==> config.mk <==
export PLATFORM = asap7
export DESIGN_NAME = shmem_port_sched
export DESIGN_NICKNAME = d
export VERILOG_FILES = /design/src/rtl/shmem_pkg.sv /design/src/rtl/shmem_rr_channel.sv /design/src/rtl/shmem_port_sched.sv
export SDC_FILE = /design/constraint.sdc
export NUM_CORES = 1
export LEC_CHECK = 0
export ABC_CLOCK_PERIOD_IN_PS = 530
export BUFFER_PORTS_ARGS = -buffer_cell BUFx2_ASAP7_75t_R
export CAP_MARGIN = 10
export CORE_AREA = 1 1 33.3 33.5
export CORNER = BC
export CTS_CLUSTER_DIAMETER = 25
export DETAILED_ROUTE_END_ITERATION = 7
export DIE_AREA = 0 0 34.3 34.5
export HOLD_SLACK_MARGIN = 5.0
export PLACE_DENSITY = 0.45
export SLEW_MARGIN = 20
export SYNTH_ARGS = -nofsm -noshare
export SYNTH_HDL_FRONTEND = slang
export SYNTH_HIERARCHICAL = 1
export SYNTH_MINIMUM_KEEP_SIZE = 0
export SYNTH_SLANG_ARGS = --single-unit
==> constraint.sdc <==
# times in ps, capacitances in fF
create_clock -name i_clk -period 530 [get_ports i_clk]
set_input_delay 53 -clock i_clk [delete_from_list [all_inputs] [get_ports i_clk]]
set_output_delay 53 -clock i_clk [all_outputs]
set_load 0.5 [all_outputs]
==> src/rtl/shmem_pkg.sv <==
// Shared scratchpad port scheduler: common types and helpers.
package shmem_pkg;

  localparam int COUNT_DEF     = 4;
  localparam int BUS_SIZE_DEF  = 128;
  localparam int ADDR_W_DEF    = 8;
  localparam int MAX_BURST_DEF = 4;

  typedef logic [ADDR_W_DEF-1:0]   addr_t;
  typedef logic [BUS_SIZE_DEF-1:0] data_t;

  typedef enum logic {IDLE = 1'b0, GRANT = 1'b1} ch_state_e;

  // Beat counter has to hold MAX_BURST itself (it saturates there under lock).
  function automatic int beat_cnt_w(input int max_burst);
    return $clog2(max_burst + 1);
  endfunction

endpackage

==> src/rtl/shmem_rr_channel.sv <==
// One round-robin arbitration channel with burst-hold grants.
// Grant is registered (one cycle arbitration latency); mask suppresses the
// grant for a cycle without consuming a beat; lock holds ownership.
module shmem_rr_channel
  import shmem_pkg::*;
#(
  parameter int  N         = 4,
  parameter int  MAX_BURST = 4,
  localparam int OW        = $clog2(N)
) (
  input  logic          clk,
  input  logic          rst_n,
  input  logic [N-1:0]  req,
  input  logic [N-1:0]  lock,
  input  logic          mask,
  output logic [N-1:0]  gnt,
  output logic [OW-1:0] owner,
  output logic          beat
);

  localparam int CW = beat_cnt_w(MAX_BURST);

  ch_state_e     state;
  logic [N-1:0]  gnt_q;
  logic [N-1:0]  others;
  logic [OW-1:0] ptr_q, nxt_ptr, pick_idle, pick_rel;
  logic [CW-1:0] cnt_q;
  logic          own_req, own_lock, last, rel;

  function automatic logic [N-1:0] onehot(input logic [OW-1:0] idx);
    logic [N-1:0] v;
    v      = '0;
    v[idx] = 1'b1;
    return v;
  endfunction

  // First set bit of r at or after p, wrapping; p if r is empty.
  function automatic logic [OW-1:0] rr_pick(input logic [N-1:0] r, input logic [OW-1:0] p);
    logic [OW-1:0] sel;
    logic          found;
    int            k;
    sel   = p;
    found = 1'b0;
    for (int i = 0; i < N; i++) begin
      k = (int'(p) + i) % N;
      if (!found && r[k[OW-1:0]]) begin
        sel   = k[OW-1:0];
        found = 1'b1;
      end
    end
    return sel;
  endfunction

  assign own_req   = req[owner];
  assign own_lock  = lock[owner];
  assign beat      = gnt_q[owner] & ~mask & own_req;
  assign last      = beat & (int'(cnt_q) >= MAX_BURST - 1);
  assign rel       = (state == GRANT) & ~own_lock & (~own_req | last);
  assign nxt_ptr   = (int'(owner) == N - 1) ? '0 : owner + 1'b1;
  // The releasing owner is excluded so a lone requester sees an idle gap.
  assign others    = req & ~onehot(owner);
  assign pick_idle = rr_pick(req, ptr_q);
  assign pick_rel  = rr_pick(others, nxt_ptr);
  assign gnt       = gnt_q & ~{N{mask}};

  // Channel FSM: pick, hold for a burst, hand over without a bubble.
  always_ff @(posedge clk or negedge rst_n) begin
    if (!rst_n) begin
      state <= IDLE;
      gnt_q <= '0;
      owner <= '0;
      ptr_q <= '0;
      cnt_q <= '0;
    end else begin
      case (state)
        IDLE: begin
          if (|req) begin
            state <= GRANT;
            owner <= pick_idle;
            gnt_q <= onehot(pick_idle);
            cnt_q <= '0;
          end
        end
        GRANT: begin
          if (rel) begin
            ptr_q <= nxt_ptr;
            cnt_q <= '0;
            if (|others) begin
              owner <= pick_rel;
              gnt_q <= onehot(pick_rel);
            end else begin
              state <= IDLE;
              gnt_q <= '0;
            end
          end else if (beat && int'(cnt_q) < MAX_BURST) begin
            cnt_q <= cnt_q + 1'b1;
          end
        end
        default: state <= IDLE;
      endcase
    end
  end

endmodule

==> src/rtl/shmem_port_sched.sv <==
// Shared scratchpad port scheduler: independent read/write round-robin
// channels, same-address hazard stall (write wins) and read-data return.
// Optional feature: define SHMEM_LOCK_EN to add i_rd_lock/i_wr_lock grant locks.
module shmem_port_sched
  import shmem_pkg::*;
#(
  parameter int COUNT     = COUNT_DEF,
  parameter int BUS_SIZE  = BUS_SIZE_DEF,
  parameter int ADDR_W    = ADDR_W_DEF,
  parameter int MAX_BURST = MAX_BURST_DEF
) (
  input  logic                i_clk,
  input  logic                i_rst_n,
  input  logic [COUNT-1:0]    i_rd_req,
  input  logic [ADDR_W-1:0]   i_rd_addr [COUNT],
  output logic [COUNT-1:0]    o_rd_gnt,
  output logic [COUNT-1:0]    o_rd_vld,
  output logic [BUS_SIZE-1:0] o_rd_data,
  input  logic [COUNT-1:0]    i_wr_req,
  input  logic [ADDR_W-1:0]   i_wr_addr [COUNT],
  input  logic [BUS_SIZE-1:0] i_wr_data [COUNT],
  output logic [COUNT-1:0]    o_wr_gnt,
`ifdef SHMEM_LOCK_EN
  input  logic [COUNT-1:0]    i_rd_lock,
  input  logic [COUNT-1:0]    i_wr_lock,
`endif
  output logic [ADDR_W-1:0]   o_mem_rd_addr,
  input  logic [BUS_SIZE-1:0] i_mem_rd_data,
  output logic [ADDR_W-1:0]   o_mem_wr_addr,
  output logic [BUS_SIZE-1:0] o_mem_wr_data,
  output logic                o_mem_wr_en
);

  localparam int OW = $clog2(COUNT);

  logic [COUNT-1:0] rd_lock, wr_lock;
  logic [OW-1:0]    rd_own, wr_own, rd_own_q;
  logic             rd_beat, wr_beat, hazard, rd_vld_q;

`ifdef SHMEM_LOCK_EN
  assign rd_lock = i_rd_lock;
  assign wr_lock = i_wr_lock;
`else
  assign rd_lock = '0;
  assign wr_lock = '0;
`endif

  // Write beat and read owner hitting the same word: read slips a cycle so it sees the new data.
  assign hazard = wr_beat & i_rd_req[rd_own] & (i_rd_addr[rd_own] == i_wr_addr[wr_own]);

  shmem_rr_channel #(.N(COUNT), .MAX_BURST(MAX_BURST)) u_rd (
    .clk   (i_clk),
    .rst_n (i_rst_n),
    .req   (i_rd_req),
    .lock  (rd_lock),
    .mask  (hazard),
    .gnt   (o_rd_gnt),
    .owner (rd_own),
    .beat  (rd_beat)
  );

  shmem_rr_channel #(.N(COUNT), .MAX_BURST(MAX_BURST)) u_wr (
    .clk   (i_clk),
    .rst_n (i_rst_n),
    .req   (i_wr_req),
    .lock  (wr_lock),
    .mask  (1'b0),
    .gnt   (o_wr_gnt),
    .owner (wr_own),
    .beat  (wr_beat)
  );

  assign o_mem_wr_en   = wr_beat;
  assign o_mem_wr_addr = wr_beat ? i_wr_addr[wr_own] : '0;
  assign o_mem_wr_data = wr_beat ? i_wr_data[wr_own] : '0;
  assign o_mem_rd_addr = rd_beat ? i_rd_addr[rd_own] : '0;

  // Read response pipe: owner travels with the beat so handover cannot misroute it.
  always_ff @(posedge i_clk or negedge i_rst_n) begin
    if (!i_rst_n) begin
      rd_vld_q <= 1'b0;
      rd_own_q <= '0;
    end else begin
      rd_vld_q <= rd_beat;
      rd_own_q <= rd_own;
    end
  end

  // Decode the response owner into the one-hot valid.
  always_comb begin
    o_rd_vld = '0;
    for (int i = 0; i < COUNT; i++) begin
      o_rd_vld[i] = rd_vld_q && (rd_own_q == OW'(i));
    end
  end

  assign o_rd_data = rd_vld_q ? i_mem_rd_data : '0;

endmodule

==> impl_metrics.json, run 1 <==
{
  "clock_latency_ps": 37,
  "critPathLaunchType": "flip-flop",
  "p_leak_nw": 153.6,
  "grt_pass1_vias": 16740,
  "register_area_um2": 10.24,
  "cts_setup_buffers": 0,
  "htree_levels": 1,
  "antenna_left": 0,
  "cts_root_buf": "BUFx8",
  "synthArstFlopShare_pct": 100.0,
  "synth_top_cell_area_share_pct": 25.84,
  "yosys-top-cells-area": "AND2x2, AO21x1, OA211x2",
  "overflow": 0,
  "clk_pin_slew_worst_paths_ps": 17,
  "period_needed_ps": 499.5,
  "synth.most_common_cell": "AND2x2",
  "drv_slew": 0,
  "drive_above_1_share_pct": 76.01,
  "via_per_inst": 6.795,
  "nFillCells": 4977,
  "slowest_delay_ps": 65,
  "dieArea_mm2": 0.001183,
  "track_usage_pct": 8.503,
  "synth_top_area_cell": "AND2x2",
  "num_io_pins": 999,
  "dpl.cell_count": 2674,
  "row_count": 120,
  "powerDensity_mw_per_mm2": 13170,
  "path_class": "reg -> out",
  "cts_max_path_buffers": 2,
  "grt_max_degree": 131,
  "final_cells": 2681,
  "wl_per_cell_um": 3.353,
  "r2r_setup_slack_ps": 108,
  "fin_util_pct": 20.84,
  "synthTopCellsByCount": "AND2x2, AO21x1, OA211x2, OR2x2, BUFx2",
  "diodes": 0,
  "syn_area_um2": 142.9,
  "dieHeight_um": 34.50,
  "multi_input_area_um2": 117.6,
  "timing.critical_path.to_type": "output pin",
  "cts.sinks": 27,
  "drc": 0,
  "first_iter_violations": 345,
  "path_cells": "INVx11 -> INVx3 -> OA211x2 -> NOR2x1 -> XNOR2x2 -> AND4x1 -> AND4x2 -> NOR2x1 -> OA211x2 -> AO21x2 -> AND2x2 -> AND2x2 -> BUFx2",
  "timing.slew.headroom_pct": 40.70,
  "crit_fanout": 33,
  "yosysSeqAreaShare_pct": 7.164,
  "setup-violations-final": 0,
  "holdBufCountCts": 0,
  "ir_worst_vdd_uv": 6333,
  "finalCritPeriodShare_pct": 94.24,
  "synthCells": 1464,
  "clock.fmax_mhz": 2002,
  "drt-pass1-iter-count": 4,
  "dp_hpwl_um": 7613,
  "hp-class": "in -> async",
  "synth_warnings": 34,
  "cts_tree": "built",
  "core_mm2": 0.001045,
  "nNetsFinal": 3095,
  "finalClockSkew_ps": 2.179,
  "start_util_pct": 13.68,
  "max_cap_viol_count": 0,
  "wirelength_um": 8989,
  "synth_seq_cells": 27,
  "area_delta_synth_final_pct": 52.38,
  "status": "complete, no violations",
  "dieWidth_um": 34.30,
  "cts_made_buffers": 3,
  "totalNegativeSetupSlack_ps": 0,
  "hold_ws_ps": 26.86,
  "required_ps": 477,
  "via_count": 18220,
  "grt_pass1_wl_um": 11980,
  "io_buffers": 998,
  "hold_violations": 0,
  "cp_slowest_cell": "DFFASRHQNx1",
  "place.gp.congestion": 0.6119,
  "yosys.cell_types.count": 51,
  "worstMarginPinSlew_ps": 189.8,
  "rsz0062_at_grt": "false",
  "critPathArrivalTime_ps": 446,
  "syn_area_per_cell_um2": 0.09759,
  "synth-main-ff-cell": "DFFASRHQNx1"
}
[through the flow]
stage          cell area (um^2)  total power, W  worst slack (ps)
2_1_floorplan             144.3        0.002246             144.5
3_3_place_gp              216.0        0.002795             56.02
3_5_place_dp              216.0        0.002787             53.75
5_1_grt                   217.7        0.002999            0.8114
4_1_cts                   216.7        0.002863             11.98
6_report                  217.7        0.002867             30.52
[what timing repair did]
| item | CTS | global route |
|---|---|---|
| setup endpoints to repair | 0 | 8 |
| resized for setup | 0 | 1 |
| endpoints found under the hold margin | 0 | 0 |
[metal layers]
| metal | routed length, um | global-route usage (%) | part of all wire (%) | vias to the layer above |
|---|---|---|---|---|
| M4 | 1213 | 5.135 | 13 | 776 |
| M7 | 0 | 0 | 0 | - |
| M5 | 1341 | 6.918 | 15 | 6 |
| M3 | 3079 | 12.51 | 34 | 1555 |
| M1 | - | - | - | 6791 |
| M2 | 3352 | 18.37 | 37 | 9088 |
| M6 | 1 | 0.02066 | 0.011 | 2 |
[cells by family after synthesis]
| logic type | synth area share (%) |
|---|---|
| and+or+nand+nor | 42.43 |
| AOI/OAI and AO/OA | 38.84 |
| buffers and inverters | 10.40 |
| DFF | 7.164 |
| xor gates and xnor gates | 1.041 |
| other | 0.1225 |
[cell type report]
type	instances	share of cell area (%)
clock buffer	4	0.3482
inverter	56	1.339
multi-input combinational	1235	54.02
sequential	27	4.701
tap	301	4.032
tie	36	0.7233
timing repair buffer	1022	34.84
[state kept, by name (all words and copies together) (netlist names), 3 cells and up]
signal and cells:
u_rd/gnt_q 4, u_wr/gnt_q 4, u_rd/cnt_q 3, u_wr/cnt_q 3
[cell usage in the layout (no fill, tap or decap), drive strengths merged]
| cell | count |
|---|---|
| OA22 | 4 |
| OAI21 | 12 |
| OA211 | 169 |
| NAND2 | 45 |
| AO32 | 8 |
| AND5 | 1 |
| AOI211 | 6 |
| NOR3 | 1 |
| BUF | 1026 |
| NOR2 | 45 |
| AO221 | 5 |
| AOI22 | 4 |
| OA21 | 21 |
| AO33 | 1 |
| INV | 56 |
| AO21 | 286 |
| DFFASRHQN | 27 |
| OR3 | 14 |
| AND3 | 10 |
| OA222 | 1 |
| OR2 | 139 |
| NAND3 | 1 |
| OR4 | 3 |
| OAI22 | 2 |
| AO211 | 1 |
| AO22 | 3 |
| TIELO | 9 |
| TIEHI | 27 |
| OA33 | 2 |
| AND4 | 4 |
| AOI21 | 15 |
| AND2 | 423 |
| XOR2 | 1 |
| XNOR2 | 8 |
[final timing paths]
check	start	to	depth (start not counted)
worst max-delay path	u_wr/owner[0]	o_mem_rd_addr[0]	13
worst min-delay path	i_rst_n	rd_own_q[0]	1
worst max register to register	u_wr/owner[0]	u_rd/cnt_q[0]	13
worst min register to register	u_wr/ptr_q[0]	u_wr/ptr_q[0]	1
max in group asynchronous	i_rst_n	u_wr/owner[0]	1
min in group i_clk	i_rd_req[1]	u_rd/state	3
[worst max-delay path, delay by kind of cell, from the launching register on]
family | cells | cell delay [ps]
flip-flops | 1 | 65
XOR/XNOR | 1 | 23
buffers and inverters | 3 | 56
AO/OA/AOI/OAI | 3 | 100
AND/OR/NAND/NOR | 6 | 139
[power by group]
| group | internal (W) | leakage (nW) | switching (W) |
|---|---|---|---|
| registers | 0.000127 | 3.15 | 0.0000549 |
| logic | 0.00143 | 150 | 0.00119 |
| clock network | 0.0000385 | 0.685 | 0.0000268 |
(Power assumes the default switching activity.)
==> inputs of run 2 (changes only) <==
--- a/config.mk
+++ b/config.mk
@@ -5,7 +5,7 @@
 export SDC_FILE = /design/constraint.sdc
 export NUM_CORES = 1
 export LEC_CHECK = 0
-export ABC_CLOCK_PERIOD_IN_PS = 530
+export ABC_CLOCK_PERIOD_IN_PS = 573
 export BUFFER_PORTS_ARGS = -buffer_cell BUFx2_ASAP7_75t_R
 export CAP_MARGIN = 10
 export CORE_AREA = 1 1 33.3 33.5
==> constraint.sdc (replaced) <==
# times in ps, capacitances in fF
create_clock -name i_clk -period 573 [get_ports i_clk]
set_input_delay 57.3 -clock i_clk [delete_from_list [all_inputs] [get_ports i_clk]]
set_output_delay 57.3 -clock i_clk [all_outputs]
set_load 0.5 [all_outputs]
==> impl_metrics.json, run 2 (synthesis gave the netlist of run 1 again) <==
{
  "period_needed_ps": 553.6,
  "place.gp.congestion": 0.6059,
  "timing.critical_path.to_type": "output pin",
  "row_count": 120,
  "dp_hpwl_um": 7696,
  "io_buffers": 998,
  "final_area_um2": 217.1,
  "cts_max_path_buffers": 2,
  "track_usage_pct": 8.582,
  "via_count": 18230,
  "path_class": "reg -> out",
  "layout_commonest_cell": "BUFx2",
  "ir_worst_vdd_uv": 3206,
  "grt_max_degree": 112,
  "r2r_start": "u_wr/owner[1]",
  "wirelength_um": 9092,
  "hp-class": "in -> async",
  "htree_levels": 1,
  "diodes": 0,
  "multi_input_area_um2": 117.6,
  "cts.sinks": 27,
  "overflow": 0,
  "rsz0062_at_grt": "true",
  "required_ps": 516,
  "max_cap_viol_count": 0,
  "crit_start": "u_wr/owner[1]",
  "dpl_cell_area_um2": 215.8,
  "finalClockSkew_ps": 2.999,
  "finalCritPeriodShare_pct": 96.61,
  "antenna_left": 0,
  "power_w": 0.002642,
  "start_util_pct": 13.68,
  "p_leak_nw": 153.1,
  "worstMarginPinSlew_ps": 251.7,
  "num_io_pins": 999,
  "fin_util_pct": 20.79,
  "cts_made_buffers": 3,
  "grt_pass1_wl_um": 12070,
  "crit_fanout": 96,
  "drt-pass1-iter-count": 4,
  "layout_common_cells": "BUFx2, AND2x2, AO21x1",
  "hold_violations": 0,
  "timing.slew.headroom_pct": 21.36,
  "grt_pass1_vias": 16650,
  "setup-violations-final": 0,
  "clock_latency_ps": 38,
  "area_delta_synth_final_pct": 51.97,
  "nNetsFinal": 3092,
  "nFillCells": 4970,
  "cts_tree": "built",
  "core_mm2": 0.001045,
  "drv_slew": 0,
  "powerDensity_mw_per_mm2": 12170,
  "status": "complete, no violations",
  "cts_root_buf": "BUFx8",
  "dieHeight_um": 34.50,
  "clk_pin_slew_worst_paths_ps": 18,
  "dieWidth_um": 34.30,
  "critPathLaunchType": "flip-flop",
  "first_iter_violations": 426,
  "top_regs": "u_rd/gnt_q: 4 flops, u_wr/gnt_q: 4 flops",
  "clock.fmax_mhz": 1806,
  "via_per_inst": 6.808,
  "drive_above_1_share_pct": 75.98,
  "critPathArrivalTime_ps": 496,
  "drc": 0,
  "wl_per_cell_um": 3.395,
  "register_area_um2": 10.24,
  "r2r_setup_slack_ps": 123,
  "dieArea_mm2": 0.001183,
  "holdBufCountCts": 0
}
run 2: cell types whose count changed in the layout (fill, tap and decap cells not counted):
cell,delta
BUFx16f,-2
BUFx3,-2
INVx3,-2
BUFx6f,+1
INVx4,+1
INVx8,+1
run 2: final cells by class:
class                           instances  area share, %
Inverter                               56          1.383
Tap cell                              301          4.042
Tie cell                               36         0.7252
Clock buffer                            4         0.3492
Timing Repair Buffer                 1019          34.62
Sequential cell                        27          4.714
Multi-Input combinational cell       1235          54.16
run 2: stage by stage:
| stage | TNS (ps) | hold WS, ps | setup WS, ps | cells |
|---|---|---|---|---|
| global placement | 0 | 51.72 | 25.08 | 2672 |
| detailed placement | 0 | 52.40 | 48.33 | 2672 |
| global route | -1.486 | 30.44 | -1.486 | 2678 |
| CTS | 0 | 33.84 | 6.468 | 2676 |
| finish | 0 | 27.13 | 19.44 | 2678 |
| floorplan | 0 | 40.40 | 183.2 | 1496 |
run 2: path summary, 6_finish.rpt:
path                                 endpoint  depth (start not counted)
max                        o_mem_wr_data[113]                          9
min reg2reg                     u_wr/ptr_q[0]                          1
max in group asynchronous       u_wr/ptr_q[0]                          1
min                                  rd_vld_q                          1
max reg2reg                     u_rd/cnt_q[0]                         14
min in group i_clk                 u_rd/state                          3
run 2: per-layer routing:
layer / global-route usage [%] / wire length [um]
M7: 0 / 0
M6: 0.01549 / 1
M5: 7.022 / 1360
M4: 5.497 / 1301
M3: 12.18 / 3050
M2: 18.74 / 3378
run 2: power breakdown:
part	leakage, nW	internal [W]	switching (W)
registers	3.15	0.000117	0.0000490
clock network	0.685	0.0000356	0.0000250
logic	149	0.00132	0.00110
run 2: worst max-delay path, cell delays in order (launching register included):
cell and delay (ps):
DFFASRHQNx1 39, BUFx3 26, INVx4 33, INVx4 43, BUFx6f 36, BUFx6f 37, AO21x1 43, OR2x2 21
OA211x2 28, BUFx2 15
run 2: what timing repair did:
action,4_1_cts,5_1_grt
setup buffers,0,1
setup endpoints to repair,0,19
gates resized for setup,0,9
==> inputs of run 3 (changes only) <==
--- a/config.mk
+++ b/config.mk
@@ -8,13 +8,15 @@
 export ABC_CLOCK_PERIOD_IN_PS = 573
 export BUFFER_PORTS_ARGS = -buffer_cell BUFx2_ASAP7_75t_R
 export CAP_MARGIN = 10
-export CORE_AREA = 1 1 33.3 33.5
+export CELL_PAD_IN_SITES_DETAIL_PLACEMENT = 0
+export CELL_PAD_IN_SITES_GLOBAL_PLACEMENT = 2
+export CORE_AREA = 1 1 33.1 33.3
 export CORNER = BC
 export CTS_CLUSTER_DIAMETER = 25
 export DETAILED_ROUTE_END_ITERATION = 7
-export DIE_AREA = 0 0 34.3 34.5
+export DIE_AREA = 0 0 34.1 34.3
 export HOLD_SLACK_MARGIN = 5.0
-export PLACE_DENSITY = 0.45
+export PLACE_DENSITY = 0.7
 export SLEW_MARGIN = 20
 export SYNTH_ARGS = -nofsm -noshare
 export SYNTH_HDL_FRONTEND = slang
==> constraint.sdc (replaced) <==
# times in ps, capacitances in fF
create_clock -name i_clk -period 573 [get_ports i_clk]
set_input_delay 114.6 -clock i_clk [delete_from_list [all_inputs] [get_ports i_clk]]
set_output_delay 114.6 -clock i_clk [all_outputs]
set_load 2 [all_outputs]
==> impl_metrics.json, run 3 (synthesis gave the netlist of run 1 again) <==
{
  "power_w": 0.002808,
  "clock.fmax_mhz": 1823,
  "grt_max_degree": 132,
  "crit_fanout": 81,
  "grt_busiest_layer": "M2",
  "grtUsagem3_pct": 13.67,
  "io_buffers": 998,
  "dieArea_mm2": 0.001170,
  "wl_per_cell_um": 3.784,
  "grt_pass1_vias": 16730,
  "row_count": 119,
  "setup_slack_ps": 24.56,
  "via_per_inst": 6.899,
  "via_count": 18520,
  "clock_latency_ps": 37,
  "place.gp.congestion": 0.7095,
  "htree_levels": 1,
  "cts_max_path_buffers": 2,
  "post-place-ws_ps": 39.65,
  "grtUsagem2_pct": 20.86,
  "max_cap_viol_count": 0,
  "cts_made_buffers": 3,
  "rsz0062_at_grt": "false",
  "drive_above_1_share_pct": 76.11,
  "cts_root_buf": "BUFx8",
  "area_delta_synth_final_pct": 52.71,
  "layout_common_cells": "BUFx2, AND2x2, AO21x1",
  "clk_pin_slew_worst_paths_ps": 16,
  "first_iter_violations": 450,
  "timing.critical_path.to_type": "output pin",
  "dieWidth_um": 34.10,
  "powerDensity_mw_per_mm2": 12870,
  "track_usage_pct": 9.740,
  "critPathArrivalTime_ps": 434,
  "top_regs": "u_rd/gnt_q: 4 flops, u_wr/gnt_q: 4 flops",
  "dp_hpwl_um": 8680,
  "diodes": 0,
  "p_leak_nw": 154.1,
  "core_mm2": 0.001029,
  "start_util_pct": 13.89,
  "multi_input_area_um2": 117.6,
  "nFillCells": 5029,
  "register_area_um2": 10.24,
  "worstMarginPinSlew_ps": 249.1,
  "finalClockSkew_ps": 2.661,
  "layout_commonest_cell": "BUFx2",
  "period_needed_ps": 548.4,
  "path_cells": "INVx5 -> INVx3 -> BUFx3 -> BUFx6f -> BUFx12f -> AO21x2 -> OR2x2 -> OA211x2 -> BUFx2",
  "cts_tree": "built",
  "slowest_delay_ps": 53,
  "antenna_left": 0,
  "drv_slew": 0,
  "status": "complete, no violations",
  "grt_pass1_wl_um": 13190,
  "path_class": "reg -> out",
  "critPathLaunchType": "flip-flop",
  "cts.sinks": 27,
  "wirelength_um": 10160,
  "overflow": 0,
  "required_ps": 458,
  "dpl.cell_count": 2677,
  "finalCritPeriodShare_pct": 95.71,
  "totalNegativeSetupSlack_ps": 0,
  "drc": 0,
  "setup-violations-final": 0,
  "grt_util_m4_pct": 6.617,
  "cp_slowest_cell": "DFFASRHQNx1",
  "num_io_pins": 999,
  "nNetsFinal": 3101,
  "holdBufCountCts": 0,
  "hp-class": "reg -> reg",
  "hold_violations": 0,
  "ir_worst_vdd_uv": 4478,
  "dieHeight_um": 34.30,
  "drt-pass1-iter-count": 4,
  "timing.slew.headroom_pct": 22.15,
  "final_cells": 2684
}
==> run 3: repair_timing <==
action / CTS / global route
gates resized for setup: 0 / 5
setup endpoints to repair: 2 / 6
pin swaps: 0 / 5
setup buffers: 1 / 0
==> run 3: layer usage <==
layer	wire (um)	vias to the layer above
M7	2	-
M6	31	6
M5	1473	14
M4	1543	756
M3	3338	1660
M2	3766	9277
M1	-	6803
==> run 3: worst max-delay path, delay by kind of cell, from the launching register on <==
family,cells,cell delay (ps)
buffers and inverters,6,156
AOI/OAI and AO/OA,2,67
DFF,1,53
and+or+nand+nor,1,18
==> run 3: power by group <==
part	internal, W	total, W	switching, W
clock network	0.0000356	0.0000611	0.0000254
logic	0.00135	0.00258	0.00123
registers	0.000117	0.000164	0.0000467
total	0.00150	0.00281	0.00131
==> run 3: worst paths after layout <==
check / depth (start not counted) / to / slack, ps / start
hold reg to reg: 1 / rd_own_q[0] / 51 / u_rd/owner[0]
setup reg to reg: 13 / u_rd/cnt_q[0] / 172 / u_wr/owner[1]
setup / recovery: 9 / o_mem_wr_data[105] / 25 / u_wr/owner[1]
hold / removal: 1 / rd_own_q[0] / 51 / u_rd/owner[0]
min in group asynchronous: 1 / u_rd/ptr_q[1] / 87 / i_rst_n
max in group asynchronous: 1 / u_wr/state / 461 / i_rst_n
==> run 3: cell type report <==
| type | instances | share of cell area, % |
|---|---|---|
| well taps | 298 | 3.983 |
| multi-input cells | 1235 | 53.91 |
| flip-flops and latches | 27 | 4.691 |
| tie cells | 36 | 0.7217 |
| inverters | 56 | 1.343 |
| repair buffers | 1028 | 35.00 |
| clock buffers | 4 | 0.3475 |
==> run 3: stage by stage <==
step	cell area [um^2]	hold WS (ps)	util, %
global route	218.2	52.86	21.21
finish	218.2	50.62	21.21
global placement	216.5	50.89	21.04
detailed placement	216.5	50.92	21.04
floorplan	144.3	47.56	-
CTS	217.4	51.21	21.13
